**src/rtl/freq_meter_pkg.sv**
```systemverilog
// Shared widths, conversion FSM states and the double-dabble adjust step
// for the frequency meter.
package freq_meter_pkg;
   localparam int BIN_W       = 14;
   localparam int BCD_DIGITS  = 4;
   localparam int BCD_W       = 4 * BCD_DIGITS;
   localparam int SHIFT_STEPS = 14;

   typedef enum logic [1:0] {IDLE, SHIFT, DONE} conv_state_t;

   // Add 3 to every nibble >= 5 so the following left shift carries correctly.
   function automatic logic [BCD_W-1:0] dabble_add3(input logic [BCD_W-1:0] bcd);
      logic [BCD_W-1:0] res;
      res = bcd;
      for (int d = 0; d < BCD_DIGITS; d++) begin
         if (bcd[4*d +: 4] >= 4'd5) res[4*d +: 4] = bcd[4*d +: 4] + 4'd3;
      end
      return res;
   endfunction
endpackage

```
**src/rtl/bin2bcd_seq.sv**
```systemverilog
// Serial double-dabble converter: one bit per cycle, busy from the start
// edge until the done cycle ends.
module bin2bcd_seq
   import freq_meter_pkg::*;
(
   input  logic             i_clk,
   input  logic             i_rst_n,
   input  logic             i_start,
   input  logic [BIN_W-1:0] i_bin,
   output logic             o_busy,
   output logic             o_done,
   output logic [BCD_W-1:0] o_bcd
);
   localparam int STEP_W = $clog2(SHIFT_STEPS);

   conv_state_t        r_state;
   conv_state_t        w_next;
   logic [STEP_W-1:0]  r_step;
   logic [BIN_W-1:0]   r_bin;
   logic [BCD_W-1:0]   r_bcd;
   logic [BCD_W-1:0]   w_adj;
   logic               w_last;

   assign w_adj  = dabble_add3(r_bcd);
   assign w_last = (r_step == STEP_W'(SHIFT_STEPS - 1));

   always_ff @(posedge i_clk or negedge i_rst_n) begin
      if (!i_rst_n) r_state <= IDLE;
      else          r_state <= w_next;
   end

   always_comb begin
      w_next = r_state;
      case (r_state)
         IDLE:    if (i_start) w_next = SHIFT;
         SHIFT:   if (w_last)  w_next = DONE;
         DONE:    w_next = IDLE;
         default: w_next = IDLE;
      endcase
   end

   always_comb begin
      o_busy = (r_state != IDLE);
      o_done = (r_state == DONE);
   end

   always_ff @(posedge i_clk or negedge i_rst_n) begin
      if (!i_rst_n) begin
         r_step <= '0;
         r_bin  <= '0;
         r_bcd  <= '0;
      end else begin
         case (r_state)
            IDLE: begin
               if (i_start) begin
                  r_bin  <= i_bin;
                  r_bcd  <= '0;
                  r_step <= '0;
               end
            end
            SHIFT: begin
               {r_bcd, r_bin} <= {w_adj, r_bin} << 1;
               r_step         <= r_step + STEP_W'(1);
            end
            default: ;
         endcase
      end
   end

   assign o_bcd = r_bcd;
endmodule

```
**src/rtl/freq_meter.sv**
```systemverilog
// Counts rising edges of an asynchronous input over a fixed gate window and
// reports the saturated count in binary and packed BCD.
module freq_meter
   import freq_meter_pkg::*;
#(
   parameter int F_CLK     = 50_000_000,
   parameter int GATE_MS   = 1000,
   parameter int MAX_COUNT = 9999
)(
   input  logic             i_clk,
   input  logic             i_rst_n,
   input  logic             i_sig,
   output logic [BIN_W-1:0] o_freq,
   output logic [BCD_W-1:0] o_bcd,
   output logic             o_ovf,
   output logic             o_valid,
   output logic             o_busy
);
   localparam int               GATE_CYCLES = F_CLK / 1000 * GATE_MS;
   localparam int               GATE_W      = $clog2(GATE_CYCLES);
   localparam logic [BIN_W-1:0] MAX_C       = BIN_W'(MAX_COUNT);

   // The converter must finish well inside one window.
   generate
      if (GATE_CYCLES < 32) begin : g_bad_gate
         $error("freq_meter: GATE_CYCLES must be at least 32");
      end
      if (MAX_COUNT > 9999) begin : g_bad_max
         $error("freq_meter: MAX_COUNT must not exceed 9999");
      end
   endgenerate

   logic              r_sync1, r_sync2, r_prev;
   logic              w_rise;
   logic [GATE_W-1:0] r_gate;
   logic              w_gate_end;
   logic [BIN_W-1:0]  r_count;
   logic              r_ovf_flag;
   logic              w_at_max;
   logic [BIN_W-1:0]  w_snap;
   logic              w_ovf_snap;
   logic [BIN_W-1:0]  r_snap;
   logic              r_ovf_snap;
   logic              w_busy, w_done;
   logic [BCD_W-1:0]  w_bcd;
   logic [BIN_W-1:0]  r_freq;
   logic [BCD_W-1:0]  r_bcd;
   logic              r_ovf, r_valid;

   always_ff @(posedge i_clk or negedge i_rst_n) begin
      if (!i_rst_n) begin
         r_sync1 <= 1'b0;
         r_sync2 <= 1'b0;
         r_prev  <= 1'b0;
      end else begin
         r_sync1 <= i_sig;
         r_sync2 <= r_sync1;
         r_prev  <= r_sync2;
      end
   end

   assign w_rise     = r_sync2 & ~r_prev;
   assign w_gate_end = (r_gate == GATE_W'(GATE_CYCLES - 1));
   assign w_at_max   = (r_count == MAX_C);
   // A rise landing on the last gate cycle still belongs to this window.
   assign w_snap     = w_at_max ? MAX_C : r_count + {{(BIN_W-1){1'b0}}, w_rise};
   assign w_ovf_snap = r_ovf_flag | (w_rise & w_at_max);

   always_ff @(posedge i_clk or negedge i_rst_n) begin
      if (!i_rst_n)        r_gate <= '0;
      else if (w_gate_end) r_gate <= '0;
      else                 r_gate <= r_gate + GATE_W'(1);
   end

   always_ff @(posedge i_clk or negedge i_rst_n) begin
      if (!i_rst_n) begin
         r_count    <= '0;
         r_ovf_flag <= 1'b0;
         r_snap     <= '0;
         r_ovf_snap <= 1'b0;
      end else if (w_gate_end) begin
         r_count    <= '0;
         r_ovf_flag <= 1'b0;
         r_snap     <= w_snap;
         r_ovf_snap <= w_ovf_snap;
      end else if (w_rise) begin
         if (w_at_max) r_ovf_flag <= 1'b1;
         else          r_count    <= r_count + BIN_W'(1);
      end
   end

   bin2bcd_seq u_bcd (
      .i_clk   (i_clk),
      .i_rst_n (i_rst_n),
      .i_start (w_gate_end),
      .i_bin   (w_snap),
      .o_busy  (w_busy),
      .o_done  (w_done),
      .o_bcd   (w_bcd)
   );

   always_ff @(posedge i_clk or negedge i_rst_n) begin
      if (!i_rst_n) begin
         r_freq  <= '0;
         r_bcd   <= '0;
         r_ovf   <= 1'b0;
         r_valid <= 1'b0;
      end else begin
         r_valid <= w_done;
         if (w_done) begin
            r_freq <= r_snap;
            r_bcd  <= w_bcd;
            r_ovf  <= r_ovf_snap;
         end
      end
   end

   assign o_freq  = r_freq;
   assign o_bcd   = r_bcd;
   assign o_ovf   = r_ovf;
   assign o_valid = r_valid;
   assign o_busy  = w_busy;

   a_gate_end_idle: assert property (@(posedge i_clk) disable iff (!i_rst_n) w_gate_end |-> !w_busy);
endmodule

```
**config.mk**
```make
export PLATFORM = asap7
export DESIGN_NAME = freq_meter
export DESIGN_NICKNAME = d
export VERILOG_FILES = /design/src/rtl/freq_meter_pkg.sv /design/src/rtl/bin2bcd_seq.sv /design/src/rtl/freq_meter.sv
export SDC_FILE = /design/constraint.sdc
export NUM_CORES = 1
export LEC_CHECK = 0
export BUFFER_PORTS_ARGS = -buffer_cell BUFx4_ASAP7_75t_R
export CAP_MARGIN = 15
export CORE_ASPECT_RATIO = 1.75
export CORE_MARGIN = 3
export CORE_UTILIZATION = 50
export CORNER = TC
export CTS_CLUSTER_DIAMETER = 40
export DETAILED_ROUTE_END_ITERATION = 8
export PLACE_DENSITY_LB_ADDON = 0.1
export SLEW_MARGIN = 20
export SYNTH_ARGS = -nofsm -noshare
export SYNTH_HDL_FRONTEND = slang
export SYNTH_SLANG_ARGS = --single-unit
```
**constraint.sdc**
```tcl
# times in ps, capacitances in fF
create_clock -name i_clk -period 380 [get_ports i_clk]
set_clock_uncertainty 10 [all_clocks]
set_input_delay 76 -clock i_clk [delete_from_list [all_inputs] [get_ports i_clk]]
set_output_delay 76 -clock i_clk [all_outputs]
set_load 1 [all_outputs]
```
# == Yosys cells after proc, flatten, opt, wreduce, memory -nomap -nowiden ==
# Index checks and enable logic that the tools add are counted.
# W data, S select, Z words.
# op_classes
add_sub_neg,8
magnitude_cmp,4
n_eq_ne,8
muxes,21
n_bitwise,4
n_reduce_logical,9
# ops
cell,n
$mux W14,5
$pmux W16 S2,1
$pmux W14 S2,1
$add A26 B1 Y26 const B,1
$eq A26 B26 Y1 const B,1
$mux W26,1
$ge A4 B3 Y1 const B,4
$mux W16,1
$mux W4,4
$add A14 B1 Y14,1
$add A14 B1 Y14 const B,1
$eq A14 B14 Y1 const B,1
$add A4 B2 Y4 const B,3
$pmux W4 S2,1
$reduce_and A2 Y1,4
$reduce_bool A2 Y1,4
$ne A2 B1 Y1 const B,3
$add A4 B1 Y4 const B,1
$eq A4 B4 Y1 const B,1
$mux W2,2
$pmux W2 S2,1
$add A3 B2 Y3 const B,1
$mux W1,3
$mux W3,1
6 further kinds,7
# word_totals
regBits,127
input_bits,3
out_inout_bits,33

# == Logic depth before layout (Yosys ltp) ==
# Gate-level depths: netlist (run 1).
# logic_depth
ltp_word,6
ltp_mapped,7
mapped_depth_nobuf,5

# == Cells and area by module ==
# Synthesis (run 1) repeated with hierarchy kept, for this count alone.
# hier_totals
hier_cells,582
area_unflattened_um2,89.711
# by_module_without_submodules
mod,n_inst,cells_each,area_each_um2,seq_area_each_um2
freq_meter,1,377,60.711,34.496
bin2bcd_seq,1,205,29.000,13.647

# == Least setup slack after synthesis (run 1) ==
# OpenSTA, ideal clock, no wires.
# synth_path
path_type,reg2reg
start,register r_gate[0]
end,register r_gate[20]
t_arrival_ps,292.0
setup_slack_ps,59.3
stages_incl_launch_ff,8
n_path_buf,2
cell_sequence,DFFASRHQNx1 -> OR5x1 -> BUFx6f -> OR3x1 -> BUFx6f -> OR3x2 -> XOR2x2 -> AND2x2
# synth_via
elab_chain_cells,2
elab_cells_between_ends,3
# synth_rtl
item,line_no,rtl
"start, declared",freq_meter.sv:35,logic [GATE_W-1:0] r_gate;
"start signal, assigned",freq_meter.sv:72,else r_gate <= r_gate + GATE_W'(1);
$add A26 B1 Y26 or $eq A26 B26 Y1 (tied branches),"freq_meter.sv:72, freq_meter.sv:63",
$mux W26 *,freq_meter.sv:71,else if (w_gate_end) r_gate <= '0;
# Every way passes the cells marked *; elsewhere a longest branch is shown, timed or not.
# A chain may end at the register's enable or synchronous reset.

# == Worst setup path after layout (run 1) ==
# layout_path
start,register u_bcd.r_state[1]
end,output port o_busy
# layout_via
elab_chain_cells,1
# layout_rtl
item,line_no,rtl
"start, declared",bin2bcd_seq.sv:16,conv_state_t r_state;
"start signal, assigned",bin2bcd_seq.sv:29,else r_state <= w_next;
$reduce_bool A2 Y1,bin2bcd_seq.sv:43,o_busy = (r_state != IDLE);
"end, declared",freq_meter.sv:17,output logic o_busy
# Every way passes these cells.

==> results of run 1 <==
## stage by stage
step                instance area (um2)  power, uW  std cells
detailed placement                105.0      322.0        875
finish                            110.3      732.8        907
CTS                               110.2      736.7        907
global placement                  105.0      321.5        875
floorplan                         98.87      307.9        727
global route                      110.3      753.6        907
## worst paths after layout
| check | depth (start not counted) | end | slack (ps) |
|---|---|---|---|
| worst min register to register | 1 | r_sync2 | 33 |
| worst max register to register | 5 | r_gate[20] | 33 |
| min in group i_clk | 2 | r_sync1 | 5 |
| worst min-delay path | 1 | o_bcd[1] | 4 |
| max in group asynchronous | 2 | u_bcd.o_bcd[12] | 242 |
| worst max-delay path | 2 | o_busy | 29 |
## registers in the layout, summed over array words and instances (netlist names)
register / cells
u_bcd.r_step: 4
u_bcd.o_bcd: 16
u_bcd.r_state: 2
r_prev: 1
r_gate: 26
r_snap: 14
u_bcd.r_bin: 14
r_sync2: 1
o_valid: 1
o_bcd: 16
r_sync1: 1
o_freq: 14
o_ovf: 1
r_ovf_snap: 1
r_ovf_flag: 1
r_count: 14
## layout make-up
| type | count | area share [%] |
|---|---|---|
| flip-flops and latches | 127 | 43.65 |
| multi-input cells | 362 | 35.29 |
| tie cells | 127 | 5.036 |
| repair buffers | 54 | 4.891 |
| clock buffers | 28 | 4.508 |
| well taps | 132 | 3.490 |
| inverters | 74 | 2.935 |
| clock inverters | 3 | 0.1983 |
## cells by family after synthesis
kind of cell / synth area share, %
simple gates: 19.30
other cells: 0.04685
flops: 51.57
buf+inv: 6.747
xor+xnor: 4.998
compound gates: 17.34
## critical path, stage by stage (launching register included)
cell and delay, ps:
DFFASRHQNx1 90, NAND2x2 49, BUFx4 39
## repair_timing
| action | 4_1_cts | 5_1_grt |
|---|---|---|
| setup endpoints to repair | 0 | 1 |
| hold buffers | 1 | 0 |
| resized for setup | 0 | 1 |
| endpoints found under the hold margin | 1 | 0 |
## Yosys cell counts (4+ instances only)
| cell type | count |
|---|---|
| AND2x2 | 20 |
| AND3x1 | 11 |
| AND4x1 | 7 |
| AO21x1 | 32 |
| AO31x2 | 4 |
| AO32x1 | 4 |
| AOI21x1 | 5 |
| BUFx2 | 28 |
| BUFx3 | 5 |
| BUFx6f | 4 |
| DFFASRHQNx1 | 127 |
| INVx1 | 74 |
| NAND2x1 | 42 |
| NAND3x1 | 6 |
| NOR2x1 | 19 |
| OA211x2 | 5 |
| OA21x2 | 53 |
| OAI21x1 | 21 |
| OAI22x1 | 10 |
| OR2x2 | 10 |
| OR3x1 | 43 |
| OR4x1 | 14 |
| OR5x1 | 10 |
| XNOR2x2 | 14 |
| XOR2x2 | 14 |
## layout by cell type, fill, tap and decap left out, types with 3 or more instances in the layout
master	instances
BUFx3	15
XNOR2x2	14
INVx3	3
NAND3x1	6
AO32x1	4
OAI21x1	21
AOI21x1	5
NOR2x1	19
BUFx2	5
BUFx10	19
OR2x2	10
AO21x1	32
OAI22x1	10
OR4x1	14
INVx1	74
OA31x2	3
TIEHIx1	127
XOR2x2	14
BUFx4	36
AND3x1	11
OA211x2	5
NAND2x1	41
OR5x1	10
AO31x2	4
OA21x2	53
OR3x1	43
DFFASRHQNx1	127
AND4x1	7
BUFx6f	3
BUFx8	4
AND2x2	20
## power breakdown
group / internal [uW] / leakage (uW) / switching [uW]
registers: 239 / 0.0183 / 13.3
clock network: 264 / 0.00741 / 150
logic: 29.2 / 0.0633 / 36.9
total: 532 / 0.0890 / 200
## per-layer routing
layer | GRT usage [%] | vias up | routed length [um]
M7 | 0 | - | 0
M6 | 0 | 0 | 0
M5 | 1.392 | 0 | 34
M4 | 1.457 | 48 | 107
M3 | 13.75 | 262 | 1084
M2 | 10.29 | 3414 | 586
M1 | - | 2228 | -
==> flow_summary.toml, run 1 <==
[status]
status = "finished clean"

[pwr]
power.density_nw_per_um2 = 6644
p_leak_uw = 0.08901
irDropWorstVdd_mv = 3.347

[placed_design]
portBuffers = 35
place_ws_ps = 37.27
hpwl_mm = 1.338
gp_congestion = 0.5489

[synthesis]
synth_top_area_cell = "DFFASRHQNx1"
synth_ff_type = "DFFASRHQNx1"
ys_seq_elements = 127
avgSynthCellArea_um2 = 0.1553
synthArstFlopShare_pct = 100.0
synth.distinct_cells = 38
ys.warnings.count = 1
synth_area_leaders = "DFFASRHQNx1, OA21x2, OR3x1, NAND2x1, INVx1"
synth_area_um2 = 93.36
synthCells = 601
ys_seq_area_share_pct = 51.57
synth_top_area_share_pct = 51.57

[global_routing]
grt_max_degree = 56
grt_pass1_vias = 5678
grt_pass1_wl_mm = 2.866
grt_overflow = 0
grt_util_all_layers_pct = 5.656

[worst_setup_path]
crit_required_ps = 294
critPathMaxFanout = 10
r2r-start = "r_gate[2]"
critPathCaptureType = "output port"
arrival_ps = 265
critPathKind = "flip-flop to output port"
startpoint_type = "flip-flop"
cp-startpoint = "u_bcd.r_state[1]"

[floorplan]
rows = 66
initial_utilization_pct = 51.06
dieArea_um2 = 393.1
coreArea_um2 = 182.8
die_width_um = 16.33
io_pins = 36
die_height_um = 24.08

[sta]
hold_viol = 0
rsz0062_at_grt = "no"
worstMarginPinSlew_ps = 149.9
fmax_ghz = 2.853
drv_slew = 0
layout_setup_ws_ps = 29.47
fin_crit_ps = 350.5
hold_ws_ps = 3.804
period_share_pct = 92.24
relSlewSlack_pct = 53.16
tns_ps = 0
setup_viol = 0

[final_layout]
regArea_um2 = 48.14
fillers = 923
multiInputGateArea_um2 = 38.93
nets = 766
utilization_pct = 60.33
area_growth_pct = 18.15
n_antenna_cell = 0
drive_above_1_share_pct = 28.52

[drt]
drc = 0
drt_iter0_markers = 127
drt_pre_antenna_iters = 3
drt-total-wl_mm = 1.812
ant_nets = 0
via_count = 5952
routedWlPerCell_um = 1.998
via_per_inst = 6.562

[clock_network]
cts.path.max_buffers = 2
cts_tree = "built"
cts_root_buf = "BUFx4"
cts_buffers = 17
clock_latency_ps = 86
htreeDepth = 4
clkTransAtPathRegs_ps = 14
postCtsSetupBuffers = 0
cts.sinks = 127

[worst_hold_path]
hold_path.class = "primary input to async pin"

[flow_run]
max_cap_violations = 0
No activity file was read; power rests on OpenSTA's default activity.
==> run 2: changes to the inputs <==
--- a/config.mk
+++ b/config.mk
@@ -5,14 +5,14 @@
 export SDC_FILE = /design/constraint.sdc
 export NUM_CORES = 1
 export LEC_CHECK = 0
-export BUFFER_PORTS_ARGS = -buffer_cell BUFx4_ASAP7_75t_R
 export CAP_MARGIN = 15
-export CORE_ASPECT_RATIO = 1.75
+export CORE_ASPECT_RATIO = 1.2
 export CORE_MARGIN = 3
 export CORE_UTILIZATION = 50
 export CORNER = TC
 export CTS_CLUSTER_DIAMETER = 40
 export DETAILED_ROUTE_END_ITERATION = 8
+export DONT_BUFFER_PORTS = 1
 export PLACE_DENSITY_LB_ADDON = 0.1
 export SLEW_MARGIN = 20
 export SYNTH_ARGS = -nofsm -noshare
==> constraint.sdc (replaced) <==
# times in ps, capacitances in fF
create_clock -name i_clk -period 450 [get_ports i_clk]
set_clock_uncertainty 10 [all_clocks]
set_input_delay 90 -clock i_clk [delete_from_list [all_inputs] [get_ports i_clk]]
set_output_delay 90 -clock i_clk [all_outputs]
set_load 1 [all_outputs]
==> flow_summary.toml, run 2 (synthesis gave the netlist of run 1 again) <==
[sta]
worstMarginPinSlew_ps = 229.1
hold_viol = 0
fmax_ghz = 2.716
tns_ps = 0
rsz0062_at_grt = "no"
period_share_pct = 81.83
drv_slew = 0
fin_crit_ps = 368.2
relSlewSlack_pct = 28.42
hold_ws_ps = 12.29
setup_viol = 0

[drt]
drt-total-wl_mm = 1.710
drt_iter0_markers = 153
ant_nets = 0
via_per_inst = 6.896
drc = 0
routedWlPerCell_um = 2.041
drt_pre_antenna_iters = 4
via_count = 5779

[placed_design]
placed_area_um2 = 99.57
portBuffers = 0
gp_congestion = 0.5393
hpwl_mm = 1.215

[worst_setup_path]
critPathMaxFanout = 13
arrival_ps = 421
crit_slowest_cell = "DFFASRHQNx1"
slowest_delay_ps = 78
startpoint_type = "flip-flop"
critPathCaptureType = "flip-flop"
cp_cell_sequence = "OR4x2 -> OR4x1 -> OR3x1 -> NOR2x1 -> OA21x2"
critPathKind = "flip-flop to flip-flop"
crit_required_ps = 503

[clock_network]
cts_buffers = 17
cts.path.max_buffers = 2
clkTransAtPathRegs_ps = 14
cts_tree = "built"
postCtsSetupBuffers = 0
htreeDepth = 4
clock_latency_ps = 83
cts_root_buf = "BUFx4"
cts.sinks = 127

[flow_run]
max_cap_violations = 0

[floorplan]
coreArea_um2 = 181.1
io_pins = 36
initial_utilization_pct = 51.55
die_height_um = 20.97
die_width_um = 18.47
rows = 54
dieArea_um2 = 387.3

[final_layout]
nets = 722
top_register = "r_gate"
final_cell_mix = "DFFASRHQNx1, TIEHIx1, INVx1"
drive_above_1_share_pct = 23.97
fillers = 973
regArea_um2 = 48.14
n_antenna_cell = 0
area_growth_pct = 12.49
largest_reg_flops = 26
final_cell_area_um2 = 105.0
multiInputGateArea_um2 = 38.87
utilization_pct = 58.00

[global_routing]
grt_max_degree = 128
grt_pass1_vias = 5411
grt_util_all_layers_pct = 5.470
grt_overflow = 0
grt_pass1_wl_mm = 2.751

[pwr]
irDropWorstVdd_mv = 2.135
p_leak_uw = 0.07884
power.density_nw_per_um2 = 5857
design_power_total_uw = 615.1

[status]
status = "finished clean"

[worst_hold_path]
hold_path.class = "primary input to async pin"
## run 2: cell types whose count changed in the layout (fill, tap and decap cells not counted), sizes merged
cell,before,now
BUF,82,37
## run 2: worst max-delay path: cells and delay by family (launching register included)
family	cells	cell delay [ps]
compound gates	1	42
flops	1	78
simple gates	4	216
## run 2: cell type report
class                      instances  area share, %
clock buffer                      27          4.665
clock inverter                     3         0.2221
inverter                          74          3.082
multi-input combinational        362          37.01
sequential                       127          45.84
tap                              108          2.999
tie                              127          5.289
timing repair buffer              10         0.8885
## run 2: where the power goes
group | switching (uW) | internal (uW)
clock network | 127 | 221
registers | 10.7 | 202
logic | 30.3 | 24.1
total | 168 | 447
## run 2: worst paths after layout
kind	start	end	slack, ps	cells after the start
setup / recovery	r_gate[20]	r_snap[2]	82	5
hold / removal	i_rst_n	o_bcd[2]	12	1
setup reg to reg	r_gate[20]	r_snap[2]	82	5
hold reg to reg	r_sync1	r_sync2	34	1
max in group asynchronous	i_rst_n	r_gate[20]	335	1
min in group i_clk	i_sig	r_sync1	15	2
## run 2: stage by stage
| step | worst slack (ps) | cells |
|---|---|---|
| 6_report | 81.75 | 838 |
| 5_1_grt | 70.20 | 838 |
| 4_1_cts | 79.95 | 838 |
| 3_5_place_dp | 85.07 | 805 |
| 3_3_place_gp | 90.66 | 805 |
| 2_1_floorplan | 129.3 | 727 |
## run 2: metal layers
metal / wire length [um] / share of wire (%) / vias to the layer above / GRT usage [%]
M1: - / - / 2138 / -
M2: 604 / 35 / 3344 / 10.80
M3: 955 / 56 / 248 / 12.40
M4: 103 / 6.0 / 49 / 1.424
M5: 47 / 2.7 / 0 / 1.751
M6: 0 / 0 / 0 / 0
M7: 0 / 0 / - / 0
## run 2: timing repair
| item | CTS | global route |
|---|---|---|
| endpoints found under the setup margin | 0 | 0 |
| endpoints found under the hold margin | 128 | 0 |
| hold buffers | 3 | 0 |
==> run 3: changes to the inputs <==
--- a/config.mk
+++ b/config.mk
@@ -5,6 +5,7 @@
 export SDC_FILE = /design/constraint.sdc
 export NUM_CORES = 1
 export LEC_CHECK = 0
+export ABC_AREA = 1
 export CAP_MARGIN = 15
 export CORE_ASPECT_RATIO = 1.2
 export CORE_MARGIN = 3
==> constraint.sdc (replaced) <==
# times in ps, capacitances in fF
create_clock -name i_clk -period 354 [get_ports i_clk]
set_clock_uncertainty 10 [all_clocks]
set_input_delay 70.8 -clock i_clk [delete_from_list [all_inputs] [get_ports i_clk]]
set_output_delay 70.8 -clock i_clk [all_outputs]
set_load 1 [all_outputs]
==> flow_summary.toml, run 3 <==
[synthesis]
synth_most_common_cell = "DFFASRHQNx1"
synth_top_area_cell = "DFFASRHQNx1"
synth.distinct_cells = 29
synthCells = 768
ys_seq_elements = 127
ys_seq_area_share_pct = 45.41
ys.warnings.count = 1
synth_ff_type = "DFFASRHQNx1"
synth_area_leaders = "DFFASRHQNx1, NOR2x1, NAND2x1, AO21x1, OAI21x1"
avgSynthCellArea_um2 = 0.1380
synth_common_cells = "DFFASRHQNx1, INVx1, NOR2x1, NAND2x1, AO21x1"
synthArstFlopShare_pct = 100.0
synth_top_area_share_pct = 45.41
synth_area_um2 = 106.0

[floorplan]
initial_utilization_pct = 51.17
io_pins = 36
die_width_um = 19.29
die_height_um = 21.95
coreArea_um2 = 207.2
dieArea_um2 = 423.5
rows = 58

[drt]
via_per_inst = 6.455
via_count = 6868
drt-total-wl_mm = 2.024
drt_pre_antenna_iters = 3
routedWlPerCell_um = 1.902
drc = 0
drt_iter0_markers = 119
ant_nets = 0

[worst_setup_path]
r2r_end = "u_bcd.r_bin[13]"
arrival_ps = 388
critPathMaxFanout = 17
startpoint_type = "flip-flop"
crit_required_ps = 406
cp_cell_sequence = "INVx1 -> NOR2x1 -> NAND2x1 -> NOR2x1 -> NAND2x1 -> OAI21x1 -> NAND2x2 -> BUFx6f -> NAND2x1 -> OAI21x1"
worst_path_most_repeated_cell = "NAND2x1"
cp_num_buf_inv = 2
critPathKind = "flip-flop to flip-flop"
slowest_delay_ps = 62
reg2reg_depth = 10
critPathCaptureType = "flip-flop"
r2r-start = "r_gate[18]"
crit_slowest_cell = "DFFASRHQNx1"
critical-path-top-delay-family = "simple AND/OR/NAND/NOR gates"
ff2ff_setup_slack_ps = 18

[pwr]
design_power_total_uw = 814.7
seq_power_share_pct = 32.1
combPwrFrac_pct = 13.8
p_leak_uw = 0.09641
swShare_pct = 33.76
p_sw_uw = 275.0
p_int_uw = 539.5
irDropWorstVdd_mv = 2.778
power.density_nw_per_um2 = 6656
p_clk_share_pct = 54.0

[global_routing]
grt_max_degree = 128
grt_pass1_vias = 6465
grt_util_all_layers_pct = 5.888
grt_overflow = 0
grt_pass1_wl_mm = 3.251

[worst_hold_path]
hold_path.class = "primary input to async pin"

[clock_network]
clock_latency_ps = 85
htreeDepth = 4
cts.sinks = 127
clkTransAtPathRegs_ps = 16
cts_tree = "built"
cts_root_buf = "BUFx4"
cts.path.max_buffers = 2
cts_buffers = 17

[final_layout]
utilization_pct = 59.08
drive_above_1_share_pct = 19.09
top_register = "r_gate"
n_antenna_cell = 0
regArea_um2 = 48.14
multiInputGateArea_um2 = 50.29
area_growth_pct = 15.46
fillers = 1060
final_cell_mix = "DFFASRHQNx1, TIEHIx1, INVx1"
nets = 938
largest_reg_flops = 26

[sta]
rsz0062_at_grt = "no"
relSlewSlack_pct = 25.16
worstMarginPinSlew_ps = 239.5
period_share_pct = 94.98
hold_viol = 0
fin_crit_ps = 336.2
fmax_ghz = 2.974
drv_slew = 0
tns_ps = 0
setup_viol = 0

[flow_run]
max_cap_violations = 0

[status]
status = "finished clean"

[placed_design]
gp_congestion = 0.5754
portBuffers = 0
hpwl_mm = 1.535
-- run 3: per-layer routing --
layer | global-route usage (%) | vias up | wire length, um
M7 | 0 | - | 0
M6 | 0 | 0 | 0
M5 | 1.236 | 0 | 28
M4 | 1.477 | 41 | 121
M3 | 13.81 | 275 | 1176
M2 | 11.65 | 3920 | 698
M1 | - | 2632 | -
-- run 3: worst max path at each step --
stage                          start              end  slack [ps]  depth (start not counted)
after floorplan            r_gate[0]       r_count[2]          20                          9
after global placement    r_gate[18]   u_bcd.o_bcd[2]          24                          9
after detailed placement  r_gate[18]  u_bcd.r_bin[13]          18                         10
after CTS                 r_gate[18]  u_bcd.r_bin[13]          14                         10
after global routing      r_gate[18]  u_bcd.r_bin[13]           8                         10
final                     r_gate[18]  u_bcd.r_bin[13]          18                         10
-- run 3: final cells by class --
class                   count  share of cell area (%)
tie cells                 127                   4.538
well taps                 116                   2.764
flip-flops and latches    127                   39.33
multi-input cells         490                   41.08
clock buffers              20                   3.121
repair buffers             46                   3.550
clock inverters            12                   1.024
inverters                 126                   4.586
-- run 3: through the flow --
step / worst slack (ps) / instances / hold slack [ps] / area (um2)
after floorplan: 20.34 / 894 / 36.63 / 111.5
after global placement: 24.29 / 1026 / 37.84 / 116.8
after detailed placement: 18.10 / 1026 / 37.68 / 116.8
after CTS: 13.52 / 1063 / 8.207 / 122.3
after global routing: 7.525 / 1064 / 5.219 / 122.4
final: 17.75 / 1064 / 6.099 / 122.4
-- run 3: cell families (layout without fill, tap and decap cells) --
group	after synthesis	in the layout	share of synthesized area [%]
compound gates	166	166	15.98
xor+xnor	32	32	4.841
buf+inv	150	204	7.110
flops	127	127	45.41
other cells	1	127	0.04126
simple gates	292	292	26.61
-- run 3: what timing repair did --
| item | 4_1_cts | 5_1_grt |
|---|---|---|
| endpoints found under the setup margin | 0 | 1 |
| hold buffers | 5 | 0 |
| setup buffers | 0 | 1 |
| hold endpoints to repair | 128 | 0 |
-- run 3: power by group through the flow --
stage	combinational [uW]	clock [uW]	sequential [uW]
6_report	113	440	262
5_1_grt	118	461	262
4_1_cts	113	446	262
3_5_place_dp	103	0	268
3_3_place_gp	103	0	268
2_1_floorplan	88.5	0	265
